**src/rtl/hazard_pkg.sv**
```systemverilog
// Shared encodings for the pipeline hazard controller: FSM states, result-source and forwarding codes.
package hazard_pkg;

    typedef enum logic {
        RUN      = 1'b0,
        MEM_WAIT = 1'b1
    } state_e;

    localparam logic [1:0] RES_LOAD = 2'b01;

    localparam logic [1:0] FWD_RF  = 2'b00;
    localparam logic [1:0] FWD_WB  = 2'b01;
    localparam logic [1:0] FWD_MEM = 2'b10;

    typedef struct packed {
        logic stallf;
        logic stalld;
        logic flushd;
        logic stalle;
        logic flushe;
        logic stallm;
    } ctrl_t;

    // x0 is hardwired zero, so it never matches as a producer
    function automatic logic reg_hit(input logic [4:0] prod, input logic [4:0] cons);
        return (prod != 5'd0) && (prod == cons);
    endfunction

endpackage

```
**src/rtl/hazard_fwd_sel.sv**
```systemverilog
// E-stage operand forwarding select for one source register; M stage wins over W stage.
module hazard_fwd_sel
    import hazard_pkg::*;
(
    input  logic [4:0] rd_addr_e,
    input  logic [4:0] wr_addrm,
    input  logic       regwr_sgnm,
    input  logic [4:0] wr_addrw,
    input  logic       regwr_sgnw,
    output logic [1:0] fwd_sel
);

    always_comb begin
        fwd_sel = FWD_RF;
        if (regwr_sgnm && reg_hit(wr_addrm, rd_addr_e)) begin
            fwd_sel = FWD_MEM;
        end else if (regwr_sgnw && reg_hit(wr_addrw, rd_addr_e)) begin
            fwd_sel = FWD_WB;
        end
    end

endmodule

```
**src/rtl/hazard_ctrl.sv**
```systemverilog
// Stall/flush/forward control for the 5-stage pipeline with a data-memory wait FSM and timeout.
// Define HAZARD_PERF_EN to add saturating stall/flush/memwait performance counters.
module hazard_ctrl
    import hazard_pkg::*;
#(
    parameter int unsigned MEM_TIMEOUT = 256,
    parameter int unsigned CNT_W       = 32
) (
    input  logic             clk,
    input  logic             rst,
    input  logic [4:0]       rd_addr1d,
    input  logic [4:0]       rd_addr2d,
    input  logic [4:0]       rd_addr1e,
    input  logic [4:0]       rd_addr2e,
    input  logic [4:0]       wr_addre,
    input  logic [1:0]       result_sgne,
    input  logic [4:0]       wr_addrm,
    input  logic             regwr_sgnm,
    input  logic             memreq_m,
    input  logic             dmem_ready,
    input  logic [4:0]       wr_addrw,
    input  logic             regwr_sgnw,
    input  logic             pcsrce,
    output logic             stallf,
    output logic             stalld,
    output logic             flushd,
    output logic             stalle,
    output logic             flushe,
    output logic             stallm,
    output logic [1:0]       forward_ae,
    output logic [1:0]       forward_be,
    output logic             mem_err
`ifdef HAZARD_PERF_EN
    ,
    output logic [CNT_W-1:0] perf_stall,
    output logic [CNT_W-1:0] perf_flush,
    output logic [CNT_W-1:0] perf_memwait
`endif
);

    localparam int unsigned WCNT_W = (MEM_TIMEOUT > 2) ? $clog2(MEM_TIMEOUT) : 1;
    localparam logic [WCNT_W-1:0] WAIT_LAST = WCNT_W'(MEM_TIMEOUT - 1);

    if (MEM_TIMEOUT < 2 || MEM_TIMEOUT > 65535 || CNT_W < 1) begin : g_bad_param
        $error("hazard_ctrl: parameter out of range");
    end

    state_e            state_q, state_d;
    logic [WCNT_W-1:0] wait_cnt_q, wait_cnt_d;
    ctrl_t             ctrl;
    ctrl_t             run_ctrl;
    logic              mem_err_c;
    logic              load_use;
    logic [1:0]        fwd_a_sel, fwd_b_sel;

    hazard_fwd_sel u_fwd_a (
        .rd_addr_e  (rd_addr1e),
        .wr_addrm   (wr_addrm),
        .regwr_sgnm (regwr_sgnm),
        .wr_addrw   (wr_addrw),
        .regwr_sgnw (regwr_sgnw),
        .fwd_sel    (fwd_a_sel)
    );

    hazard_fwd_sel u_fwd_b (
        .rd_addr_e  (rd_addr2e),
        .wr_addrm   (wr_addrm),
        .regwr_sgnm (regwr_sgnm),
        .wr_addrw   (wr_addrw),
        .regwr_sgnw (regwr_sgnw),
        .fwd_sel    (fwd_b_sel)
    );

    assign load_use = (result_sgne == RES_LOAD) &&
                      (reg_hit(wr_addre, rd_addr1d) || reg_hit(wr_addre, rd_addr2d));

    // Redirect / load-use controls, used whenever memory is not holding the pipe
    always_comb begin
        run_ctrl = '0;
        if (pcsrce) begin
            run_ctrl.flushd = 1'b1;
            run_ctrl.flushe = 1'b1;
        end else if (load_use) begin
            run_ctrl.stallf = 1'b1;
            run_ctrl.stalld = 1'b1;
            run_ctrl.flushe = 1'b1;
        end
    end

    always_comb begin
        ctrl       = '0;
        mem_err_c  = 1'b0;
        state_d    = state_q;
        wait_cnt_d = wait_cnt_q;

        if (state_q == RUN) begin
            wait_cnt_d = '0;
            if (memreq_m && !dmem_ready) begin
                ctrl    = '{stallf: 1'b1, stalld: 1'b1, flushd: 1'b0,
                            stalle: 1'b1, flushe: 1'b0, stallm: 1'b1};
                state_d = MEM_WAIT;
            end else begin
                ctrl = run_ctrl;
            end
        end else begin
            // On release the pipe advances this cycle, so a pending redirect must act now
            if (dmem_ready) begin
                ctrl       = run_ctrl;
                state_d    = RUN;
                wait_cnt_d = '0;
            end else if (wait_cnt_q == WAIT_LAST) begin
                ctrl       = run_ctrl;
                mem_err_c  = 1'b1;
                state_d    = RUN;
                wait_cnt_d = '0;
            end else begin
                ctrl       = '{stallf: 1'b1, stalld: 1'b1, flushd: 1'b0,
                               stalle: 1'b1, flushe: 1'b0, stallm: 1'b1};
                wait_cnt_d = wait_cnt_q + 1'b1;
            end
        end

        if (rst) begin
            ctrl       = '0;
            mem_err_c  = 1'b0;
            state_d    = RUN;
            wait_cnt_d = '0;
        end
    end

    always_ff @(posedge clk) begin
        if (rst) begin
            state_q    <= RUN;
            wait_cnt_q <= '0;
        end else begin
            state_q    <= state_d;
            wait_cnt_q <= wait_cnt_d;
        end
    end

    assign stallf     = ctrl.stallf;
    assign stalld     = ctrl.stalld;
    assign flushd     = ctrl.flushd;
    assign stalle     = ctrl.stalle;
    assign flushe     = ctrl.flushe;
    assign stallm     = ctrl.stallm;
    assign mem_err    = mem_err_c;
    assign forward_ae = rst ? FWD_RF : fwd_a_sel;
    assign forward_be = rst ? FWD_RF : fwd_b_sel;

`ifdef HAZARD_PERF_EN
    logic [CNT_W-1:0] perf_stall_q, perf_stall_d;
    logic [CNT_W-1:0] perf_flush_q, perf_flush_d;
    logic [CNT_W-1:0] perf_memwait_q, perf_memwait_d;

    always_comb begin
        perf_stall_d   = perf_stall_q;
        perf_flush_d   = perf_flush_q;
        perf_memwait_d = perf_memwait_q;
        if (ctrl.stalld && (perf_stall_q != '1)) begin
            perf_stall_d = perf_stall_q + 1'b1;
        end
        if (ctrl.flushe && (perf_flush_q != '1)) begin
            perf_flush_d = perf_flush_q + 1'b1;
        end
        if ((state_q == MEM_WAIT) && (perf_memwait_q != '1)) begin
            perf_memwait_d = perf_memwait_q + 1'b1;
        end
    end

    always_ff @(posedge clk) begin
        if (rst) begin
            perf_stall_q   <= '0;
            perf_flush_q   <= '0;
            perf_memwait_q <= '0;
        end else begin
            perf_stall_q   <= perf_stall_d;
            perf_flush_q   <= perf_flush_d;
            perf_memwait_q <= perf_memwait_d;
        end
    end

    assign perf_stall   = perf_stall_q;
    assign perf_flush   = perf_flush_q;
    assign perf_memwait = perf_memwait_q;
`endif

endmodule

```
**config.mk**
```make
export PLATFORM = asap7
export DESIGN_NAME = hazard_ctrl
export DESIGN_NICKNAME = d
export VERILOG_FILES = /design/src/rtl/hazard_pkg.sv /design/src/rtl/hazard_fwd_sel.sv /design/src/rtl/hazard_ctrl.sv
export SDC_FILE = /design/constraint.sdc
export NUM_CORES = 1
export LEC_CHECK = 0
export ABC_AREA = 0
export BUFFER_PORTS_ARGS = -buffer_cell BUFx2_ASAP7_75t_R
export CAP_MARGIN = 20
export CORE_MARGIN = 3
export CORE_UTILIZATION = 47
export CORNER = WC
export CTS_CLUSTER_DIAMETER = 40
export DETAILED_ROUTE_END_ITERATION = 10
export GPL_ROUTABILITY_DRIVEN = 0
export PLACE_DENSITY = 0.87
export SLEW_MARGIN = 20
export SYNTH_ARGS = -nofsm -noshare
export SYNTH_HDL_FRONTEND = slang
export SYNTH_HIERARCHICAL = 1
export SYNTH_MINIMUM_KEEP_SIZE = 0
export SYNTH_SLANG_ARGS = --single-unit
```
**constraint.sdc**
```tcl
# times in ps, capacitances in fF
create_clock -name clk -period 515 [get_ports clk]
set_input_delay 103 -clock clk [delete_from_list [all_inputs] [get_ports clk]]
set_output_delay 103 -clock clk [all_outputs]
set_load 2 [all_outputs]
```
==> results of run 1 <==
[layout make-up]
class	count	area share, %
inverter	6	1.28
tap	38	5.42
timing repair buffer	63	24.1
clock buffer	4	1.43
sequential	9	12.8
multi-input combinational	92	54.9
[cell families after synthesis]
| group | Yosys count |
|---|---|
| buf+inv | 8 |
| flops | 9 |
| compound gates | 10 |
| simple gates | 55 |
| xor+xnor | 27 |
[power breakdown]
| group | internal, mW | total, mW | leakage [nW] | switching, mW |
|---|---|---|---|---|
| registers | 0.0164 | 0.0166 | 22.8 | 0.000145 |
| logic | 0.0120 | 0.0196 | 231 | 0.00739 |
| clock network | 0.00608 | 0.0110 | 3.77 | 0.00496 |
[critical path, cell delays in order (launching register included)]
cell	delay (ps)
DFFHQNx1	83
OR5x2	100
OR5x1	77
AND3x2	39
AO21x2	40
BUFx3	31
[layer usage]
layer	up-vias	track usage [%]	share of wire, %
M7	-	0	0
M6	0	0	0
M5	2	4.29	17
M4	41	3.70	20
M3	79	6.53	38
M2	605	4.60	24
M1	504	-	-
[state kept, by name, indices dropped and copies added (netlist names)]
register    flops
wait_cnt_q      8
state_q         1
[per-stage QoR]
step                      TNS (ps)  instance area [um^2]  cells
after floorplan                  0                  14.3    109
after global placement           0                  19.4    202
after detailed placement         0                  19.4    202
after CTS                    -20.7                  20.1    211
after global routing         -77.1                  20.4    212
final                        -36.9                  20.4    212
[cell usage in the layout (no fill, tap or decap), drive strengths merged]
cell and n:
AND3 12, AOI21 2, NAND2 9, OA21 2, OR5 3, BUF 67
NOR2 5, XOR2 1, OR2 2, AO21 5, AND5 6, DFFHQN 9
OR3 2, INV 6, XNOR2 26, AND2 9, OAI21 1, OR4 6
NOR3 1
[worst max-delay path by stage]
stage	endpoint	slack, ps	from
after floorplan	stallf	1	wait_cnt_q[0]
after global placement	stallf	29	wait_cnt_q[3]
after detailed placement	stalld	23	wait_cnt_q[3]
after CTS	stalld	-10	wait_cnt_q[0]
after global routing	stallf	-22	wait_cnt_q[1]
final	stallf	-14	wait_cnt_q[1]
[what timing repair did]
action,CTS,global route
setup buffers,5,1
endpoints found under the setup margin,7,7
endpoints found under the hold margin,0,0
pin swaps,3,0
gates resized for setup,4,7
==> flow_summary.toml, run 1 <==
[drt]
wl_um = 425
wl_m3_um = 163
wl_m2_um = 104
drc = 0
vias = 1231
drtPass1Iterations = 2
detail_route.wl_per_cell_um = 2.00
viasPerCell = 5.81
dr.first_iter.drc_count = 17
dr_wl_m4_um = 85
final_antenna_net_count = 0

[synthesis]
synth_fp_nets = 153
synth_top_area_cell = "XNOR2x2"
synth_seq_cells = 9
ys_async_sr_fraction_pct = 0
synth_xor_xnor_area_share_pct = 31.0
synth_comb_area_leader = "simple AND/OR/NAND/NOR gates"
synthSimpleGateAreaFrac_pct = 40.7
synth_common_cells = "XNOR2x2, AND3x1, AND2x2, DFFHQNx1, NAND2x1"
yosysSeqAreaShare_pct = 18.4
synth_top_area_share_pct = 22.5
syn-cell-area_um2 = 14.3
ys_types = 27
synthTopCellsByArea = "XNOR2x2, DFFHQNx1, XNOR2x1"
synth_compound_area_share_pct = 7.06
synth_cells = 109
ys.flop_type = "DFFHQNx1"
yosysWarningCount = 34
syn_area_per_cell_um2 = 0.131
synth.most_common_cell = "XNOR2x2"
synthAdderAreaFrac_pct = 0

[floorplanning]
row_count = 19
num_io_pins = 55
die_w_um = 11.5
initial_core_util_pct = 51.0
die_h_um = 11.5
core_um2 = 28.0
die_area_um2 = 132

[worst_setup_path]
r2r-start = "wait_cnt_q[1]"
cp_data_required_time_ps = 412
cp.arrival_ps = 426
r2r_slack_ps = 155
startpoint_type = "register"
r2r_cells = 7
crit_type = "register to primary output"
crit_path_max_fanout = 4
rr_endpoint = "wait_cnt_q[4]"
crit_path_end_kind = "primary output"

[grt]
grt_pass1_vias = 1323
grt.overflow.total = 0
grt_pass1_wl_um = 628
grt_use_total_pct = 3.77
grt_max_degree = 8

[clocking]
insertion_delay_ps = 55
htreeDepth = 1
cts_sinks = 9
clk_pin_slew_ps = 25
cts_tree = "done"
clk_path_buf_depth = 2
cts_hold_buffers = 0
cts_root_buffer = "BUFx2"
cts_buffers = 3

[sta]
min_period_over_period_pct = 103
hold_slack_ps = 96.9
finalMaxSlewViolations = 0
hold_viol_final = 0
setup-violations-final = 4
worstMarginPinSlew_ps = 79.2
rsz0062_at_grt = "true"
finalWorstSetupSlack_ps = -14.2
slew_headroom_pct = 75.3
fmax_mhz = 1890
period_needed_ps = 529
finClkSkew_ps = 3.26

[pwr]
peakVddDrop_mv = 1.41
total_power_uw = 47.3
p_per_area_mw_per_mm2 = 2310
p_leak_nw = 258

[cells_and_area]
diodes = 0
final_layout_size_suffix_gt1_share_pct = 63.8
area_delta_synth_final_pct = 43.4
nFillCells = 146
seqCellArea_um2 = 2.62
post-route-util_pct = 73.1
finalNetCount = 219
multi_input_area_um2 = 11.2

[run]
drv_cap = 0

[worst_hold_path]
hold_depth = 3
hp-start = "dmem_ready"
min_to = "state_q"
hold_path_class = "primary input to register"

[place]
dp_slack_ps = 22.7
numPortBuffers = 54
dp_hpwl_um = 399

[run_status]
outcome = "finished, violations left"
violations = "setup timing"
Power figures use the tool's default switching activity.
==> run 2: changes to the inputs <==
- ABC_AREA: 0 -> 1
- CORE_UTILIZATION: 47 -> 50
- PLACE_DENSITY: 0.87 -> 0.88
==> flow_summary.toml, run 2 <==
[run_status]
outcome = "finished clean"

[cells_and_area]
largest_register_ffs = 8
diodes = 0
final_area_um2 = 22.8
post-route-util_pct = 72.5
top_regs = "wait_cnt_q (8), state_q (1)"
final_common_cell = "BUFx2"
regMostFlops = "wait_cnt_q"
final_layout_size_suffix_gt1_share_pct = 58.4
multi_input_area_um2 = 14.0
most-common-layout-cells = "BUFx2, NOR2x1, XOR2x2"
nFillCells = 160
finalNetCount = 247
seqCellArea_um2 = 2.62
area_delta_synth_final_pct = 31.0

[drt]
final_antenna_net_count = 0
drtPass1Iterations = 2
wl_m3_um = 205
wl_m2_um = 89
dr_wl_m4_um = 61
detail_route.wl_per_cell_um = 1.81
viasPerCell = 5.42
wl_um = 438
vias = 1312
dr.first_iter.drc_count = 29
drc = 0

[synthesis]
synth_common_cells = "NOR2x1, XOR2x2, AND2x2, OAI21x1"
synth.most_common_cell = "NOR2x1"
synthTopCellsByArea = "DFFHQNx1, NOR2x1, XOR2x2"
synth_top_area_share_pct = 15.1
ys_types = 24
ys_async_sr_fraction_pct = 0
ys.flop_type = "DFFHQNx1"
synth_top_area_cell = "DFFHQNx1"
synth_seq_cells = 9
syn-cell-area_um2 = 17.4
syn_area_per_cell_um2 = 0.121
synth_fp_nets = 188
yosysWarningCount = 34
yosysSeqAreaShare_pct = 15.1
synth_cells = 144

[place]
dp_hpwl_um = 420
numPortBuffers = 54
placed_area_um2 = 22.3

[floorplanning]
die_area_um2 = 142
num_io_pins = 55
initial_core_util_pct = 55.3
die_h_um = 11.9
row_count = 20
die_w_um = 11.9
core_um2 = 31.5

[grt]
grt_pass1_vias = 1428
grt_use_total_pct = 3.75
grt_max_degree = 9
grt.overflow.total = 0
grt_pass1_wl_um = 653

[pwr]
total_power_uw = 51.1
peakVddDrop_mv = 2.48
p_per_area_mw_per_mm2 = 2240
p_leak_nw = 262

[worst_setup_path]
crit_path_end_kind = "primary output"
crit_type = "register to primary output"
cp-startpoint = "wait_cnt_q[0]"
r2r-start = "wait_cnt_q[0]"
startpoint_type = "register"
r2r_slack_ps = 177
r2r_cells = 7
cp_data_required_time_ps = 412
endpoint = "stallf"
rr_endpoint = "wait_cnt_q[5]"
crit_path_max_fanout = 6
cp.arrival_ps = 390

[clocking]
cts_hold_buffers = 0
cts_sinks = 9
clk_path_buf_depth = 2
cts_buffers = 3
insertion_delay_ps = 56
htreeDepth = 1
cts_root_buffer = "BUFx2"
clk_pin_slew_ps = 27
cts_tree = "done"
post_cts_resized = 0

[sta]
slew_headroom_pct = 74.0
worstMarginPinSlew_ps = 83.4
hold_viol_final = 0
fmax_mhz = 2030
finalMaxSlewViolations = 0
finClkSkew_ps = 3.44
min_period_over_period_pct = 95.8
period_needed_ps = 493
setup-violations-final = 0

[worst_hold_path]
hold_path_class = "register to register"

[run]
drv_cap = 0
[run 2: changes by cell type in the layout (fill, tap and decap cells not counted), moves of 9 or more]
cell	change
NOR2x1	+21
XOR2x2	+12
OAI21x1	+11
XNOR2x2	-11
AND3x1	-9
[run 2: worst min path at each step]
stage / from / end / slack, ps / depth (start not counted)
2_1_floorplan: wait_cnt_q[7] / wait_cnt_q[7] / 75 / 1
3_3_place_gp: wait_cnt_q[7] / wait_cnt_q[7] / 77 / 1
3_5_place_dp: wait_cnt_q[7] / wait_cnt_q[7] / 78 / 1
4_1_cts: wait_cnt_q[7] / wait_cnt_q[7] / 78 / 1
5_1_grt: wait_cnt_q[7] / wait_cnt_q[7] / 83 / 1
6_report: wait_cnt_q[7] / wait_cnt_q[7] / 78 / 1
[run 2: power breakdown]
| part | internal, mW | total, mW | leakage [nW] | switching [mW] |
|---|---|---|---|---|
| Combinational | 0.0124 | 0.0231 | 235 | 0.0104 |
| Clock | 0.00610 | 0.0115 | 3.77 | 0.00540 |
| Sequential | 0.0164 | 0.0166 | 22.8 | 0.000121 |
| Total | 0.0349 | 0.0511 | 262 | 0.0160 |
[run 2: cells by family after synthesis]
family | after synthesis | share of synthesized area, %
and+or+nand+nor | 71 | 42.0
xor gates and xnor gates | 25 | 23.3
AOI/OAI and AO/OA | 23 | 14.8
buffers and inverters | 16 | 4.85
DFF | 9 | 15.1
[run 2: layer usage]
layer | global-route usage (%) | vias up | part of all wire (%)
M1 | - | 561 | -
M5 | 3.64 | 2 | 18
M4 | 3.33 | 44 | 14
M3 | 7.46 | 66 | 47
M6 | 0 | 0 | 0
M7 | 0 | - | 0
M2 | 4.34 | 639 | 20
[run 2: final cells by class]
| type | instances | share of cell area, % |
|---|---|---|
| clock buffer | 4 | 1.28 |
| timing repair buffer | 57 | 18.2 |
| tap | 40 | 5.11 |
| inverter | 13 | 2.75 |
| multi-input combinational | 119 | 61.2 |
| sequential | 9 | 11.5 |
[run 2: critical path: stages, from the launching register on]
cell and delay (ps):
DFFHQNx1 103, NOR2x2 40, NAND3x2 47, NOR2x1 32
AOI21x1 29, NAND2x2 25, OAI21x1 18, BUFx2 38
[run 2: repair_timing]
item / CTS / global route
setup buffers: 0 / 3
endpoints found under the setup margin: 0 / 4
endpoints found under the hold margin: 0 / 0
[run 2: stage by stage]
stage	worst slack (ps)	hold WS (ps)	TNS [ps]	cells
after detailed placement	67.9	78.2	0	235
after floorplan	83.9	75.0	0	144
final	21.6	77.6	0	242
after CTS	4.51	78.1	0	239
after global routing	-1.37	83.1	-1.73	242
after global placement	72.9	77.1	0	235
==> run 3: changes to the inputs <==
- ABC_AREA: 1 -> not set
- CORE_ASPECT_RATIO: not set -> 1.5
- CORE_UTILIZATION: 50 -> 47
- PLACE_DENSITY: 0.88 -> 0.87
- SLEW_MARGIN: 20 -> 30
==> flow_summary.toml, run 3 (synthesis results as in run 1) <==
[place]
numPortBuffers = 54
dp_hpwl_um = 425
dp_slack_ps = 34.4
placed_area_um2 = 19.7

[floorplanning]
row_count = 24
die_area_um2 = 134
initial_core_util_pct = 49.7
die_h_um = 12.7
num_io_pins = 55
die_w_um = 10.5
core_um2 = 28.7

[drt]
wl_um = 459
viasPerCell = 5.67
drtPass1Iterations = 2
wl_m3_um = 206
final_antenna_net_count = 0
detail_route.wl_per_cell_um = 2.08
vias = 1254
wl_m2_um = 97
dr_wl_m4_um = 84
dr.first_iter.drc_count = 22
drc = 0

[worst_setup_path]
r2r-start = "wait_cnt_q[1]"
cp_data_required_time_ps = 412
crit_path_max_fanout = 3
cp-startpoint = "wait_cnt_q[1]"
crit_type = "register to primary output"
startpoint_type = "register"
crit_path_end_kind = "primary output"
cp.arrival_ps = 427

[grt]
grt_pass1_vias = 1344
grt_pass1_wl_um = 680
grt.overflow.total = 0
grt_max_degree = 8
grt_use_total_pct = 4.11

[sta]
hold_viol_final = 0
worstMarginPinSlew_ps = 89.2
finalWorstSetupSlack_ps = -14.6
slew_headroom_pct = 72.1
period_needed_ps = 530
rsz0062_at_grt = "true"
setup-violations-final = 4
min_period_over_period_pct = 103
fmax_mhz = 1890
finClkSkew_ps = 5.11
finalMaxSlewViolations = 0

[clocking]
cts_sinks = 9
insertion_delay_ps = 58
clk_path_buf_depth = 2
clk_pin_slew_ps = 27
cts_tree = "done"
htreeDepth = 1
cts_hold_buffers = 0
cts_buffers = 3
cts_root_buffer = "BUFx2"

[cells_and_area]
seqCellArea_um2 = 2.62
top_regs = "wait_cnt_q (8), state_q (1)"
final_layout_size_suffix_gt1_share_pct = 63.6
final_common_cell = "BUFx2"
area_delta_synth_final_pct = 45.6
nFillCells = 156
largest_register_ffs = 8
final_area_um2 = 20.8
finalNetCount = 218
multi_input_area_um2 = 11.2
most-common-layout-cells = "BUFx2, XNOR2x2, AND3x1"
diodes = 0
regMostFlops = "wait_cnt_q"

[pwr]
p_leak_nw = 258
p_per_area_mw_per_mm2 = 2560
total_power_uw = 53.2
peakVddDrop_mv = 1.11

[run_status]
outcome = "finished, violations left"
violations = "setup timing"

[worst_hold_path]
hp-start = "dmem_ready"
hold_path_class = "primary input to register"

[run]
drv_cap = 0
-- run 3: routing by layer --
layer | up-vias | GRT usage (%)
M3 | 85 | 8.01
M1 | 504 | -
M5 | 2 | 3.86
M6 | 0 | 0
M2 | 618 | 4.53
M4 | 45 | 4.17
M7 | - | 0
-- run 3: layout make-up --
type	instances	area share [%]
clock buffer	4	2.04
sequential	9	12.6
multi-input combinational	92	54.1
tap	48	6.74
inverter	6	1.26
timing repair buffer	62	23.2
-- run 3: path summary, 6_finish.rpt --
path / end / slack [ps] / cells past startpoint
worst max register to register: wait_cnt_q[7] / 160 / 5
worst min register to register: wait_cnt_q[7] / 107 / 2
worst min-delay path: state_q / 96 / 3
worst max-delay path: stalld / -15 / 5
-- run 3: what timing repair did --
action,in CTS,in global routing
pin swaps,2,1
setup buffers,5,0
cloned,0,0
resized for setup,3,6
endpoints found under the setup margin,5,7
-- run 3: worst max-delay path, stage by stage, from the launching register on --
cell	delay [ps]
DFFHQNx1	82
OR5x2	95
OR5x1	78
AND3x2	39
AO21x2	40
BUFx2	35
-- run 3: power breakdown --
| part | switching (mW) | internal, mW |
|---|---|---|
| clock | 0.00587 | 0.0110 |
| sequential | 0.000143 | 0.0164 |
| combinational | 0.00766 | 0.0119 |
| total | 0.0137 | 0.0393 |
-- run 3: metrics by stage --
| step | util [%] | setup TNS [ps] | hold slack, ps | instances |
|---|---|---|---|---|
| 2_1_floorplan | - | 0 | 92.9 | 109 |
| 3_3_place_gp | 68.5 | 0 | 97.2 | 212 |
| 3_5_place_dp | 68.5 | 0 | 98.1 | 212 |
| 4_1_cts | 71.4 | -32.3 | 94.5 | 221 |
| 5_1_grt | 72.4 | -94.0 | 94.5 | 221 |
| 6_report | 72.4 | -32.7 | 95.6 | 221 |
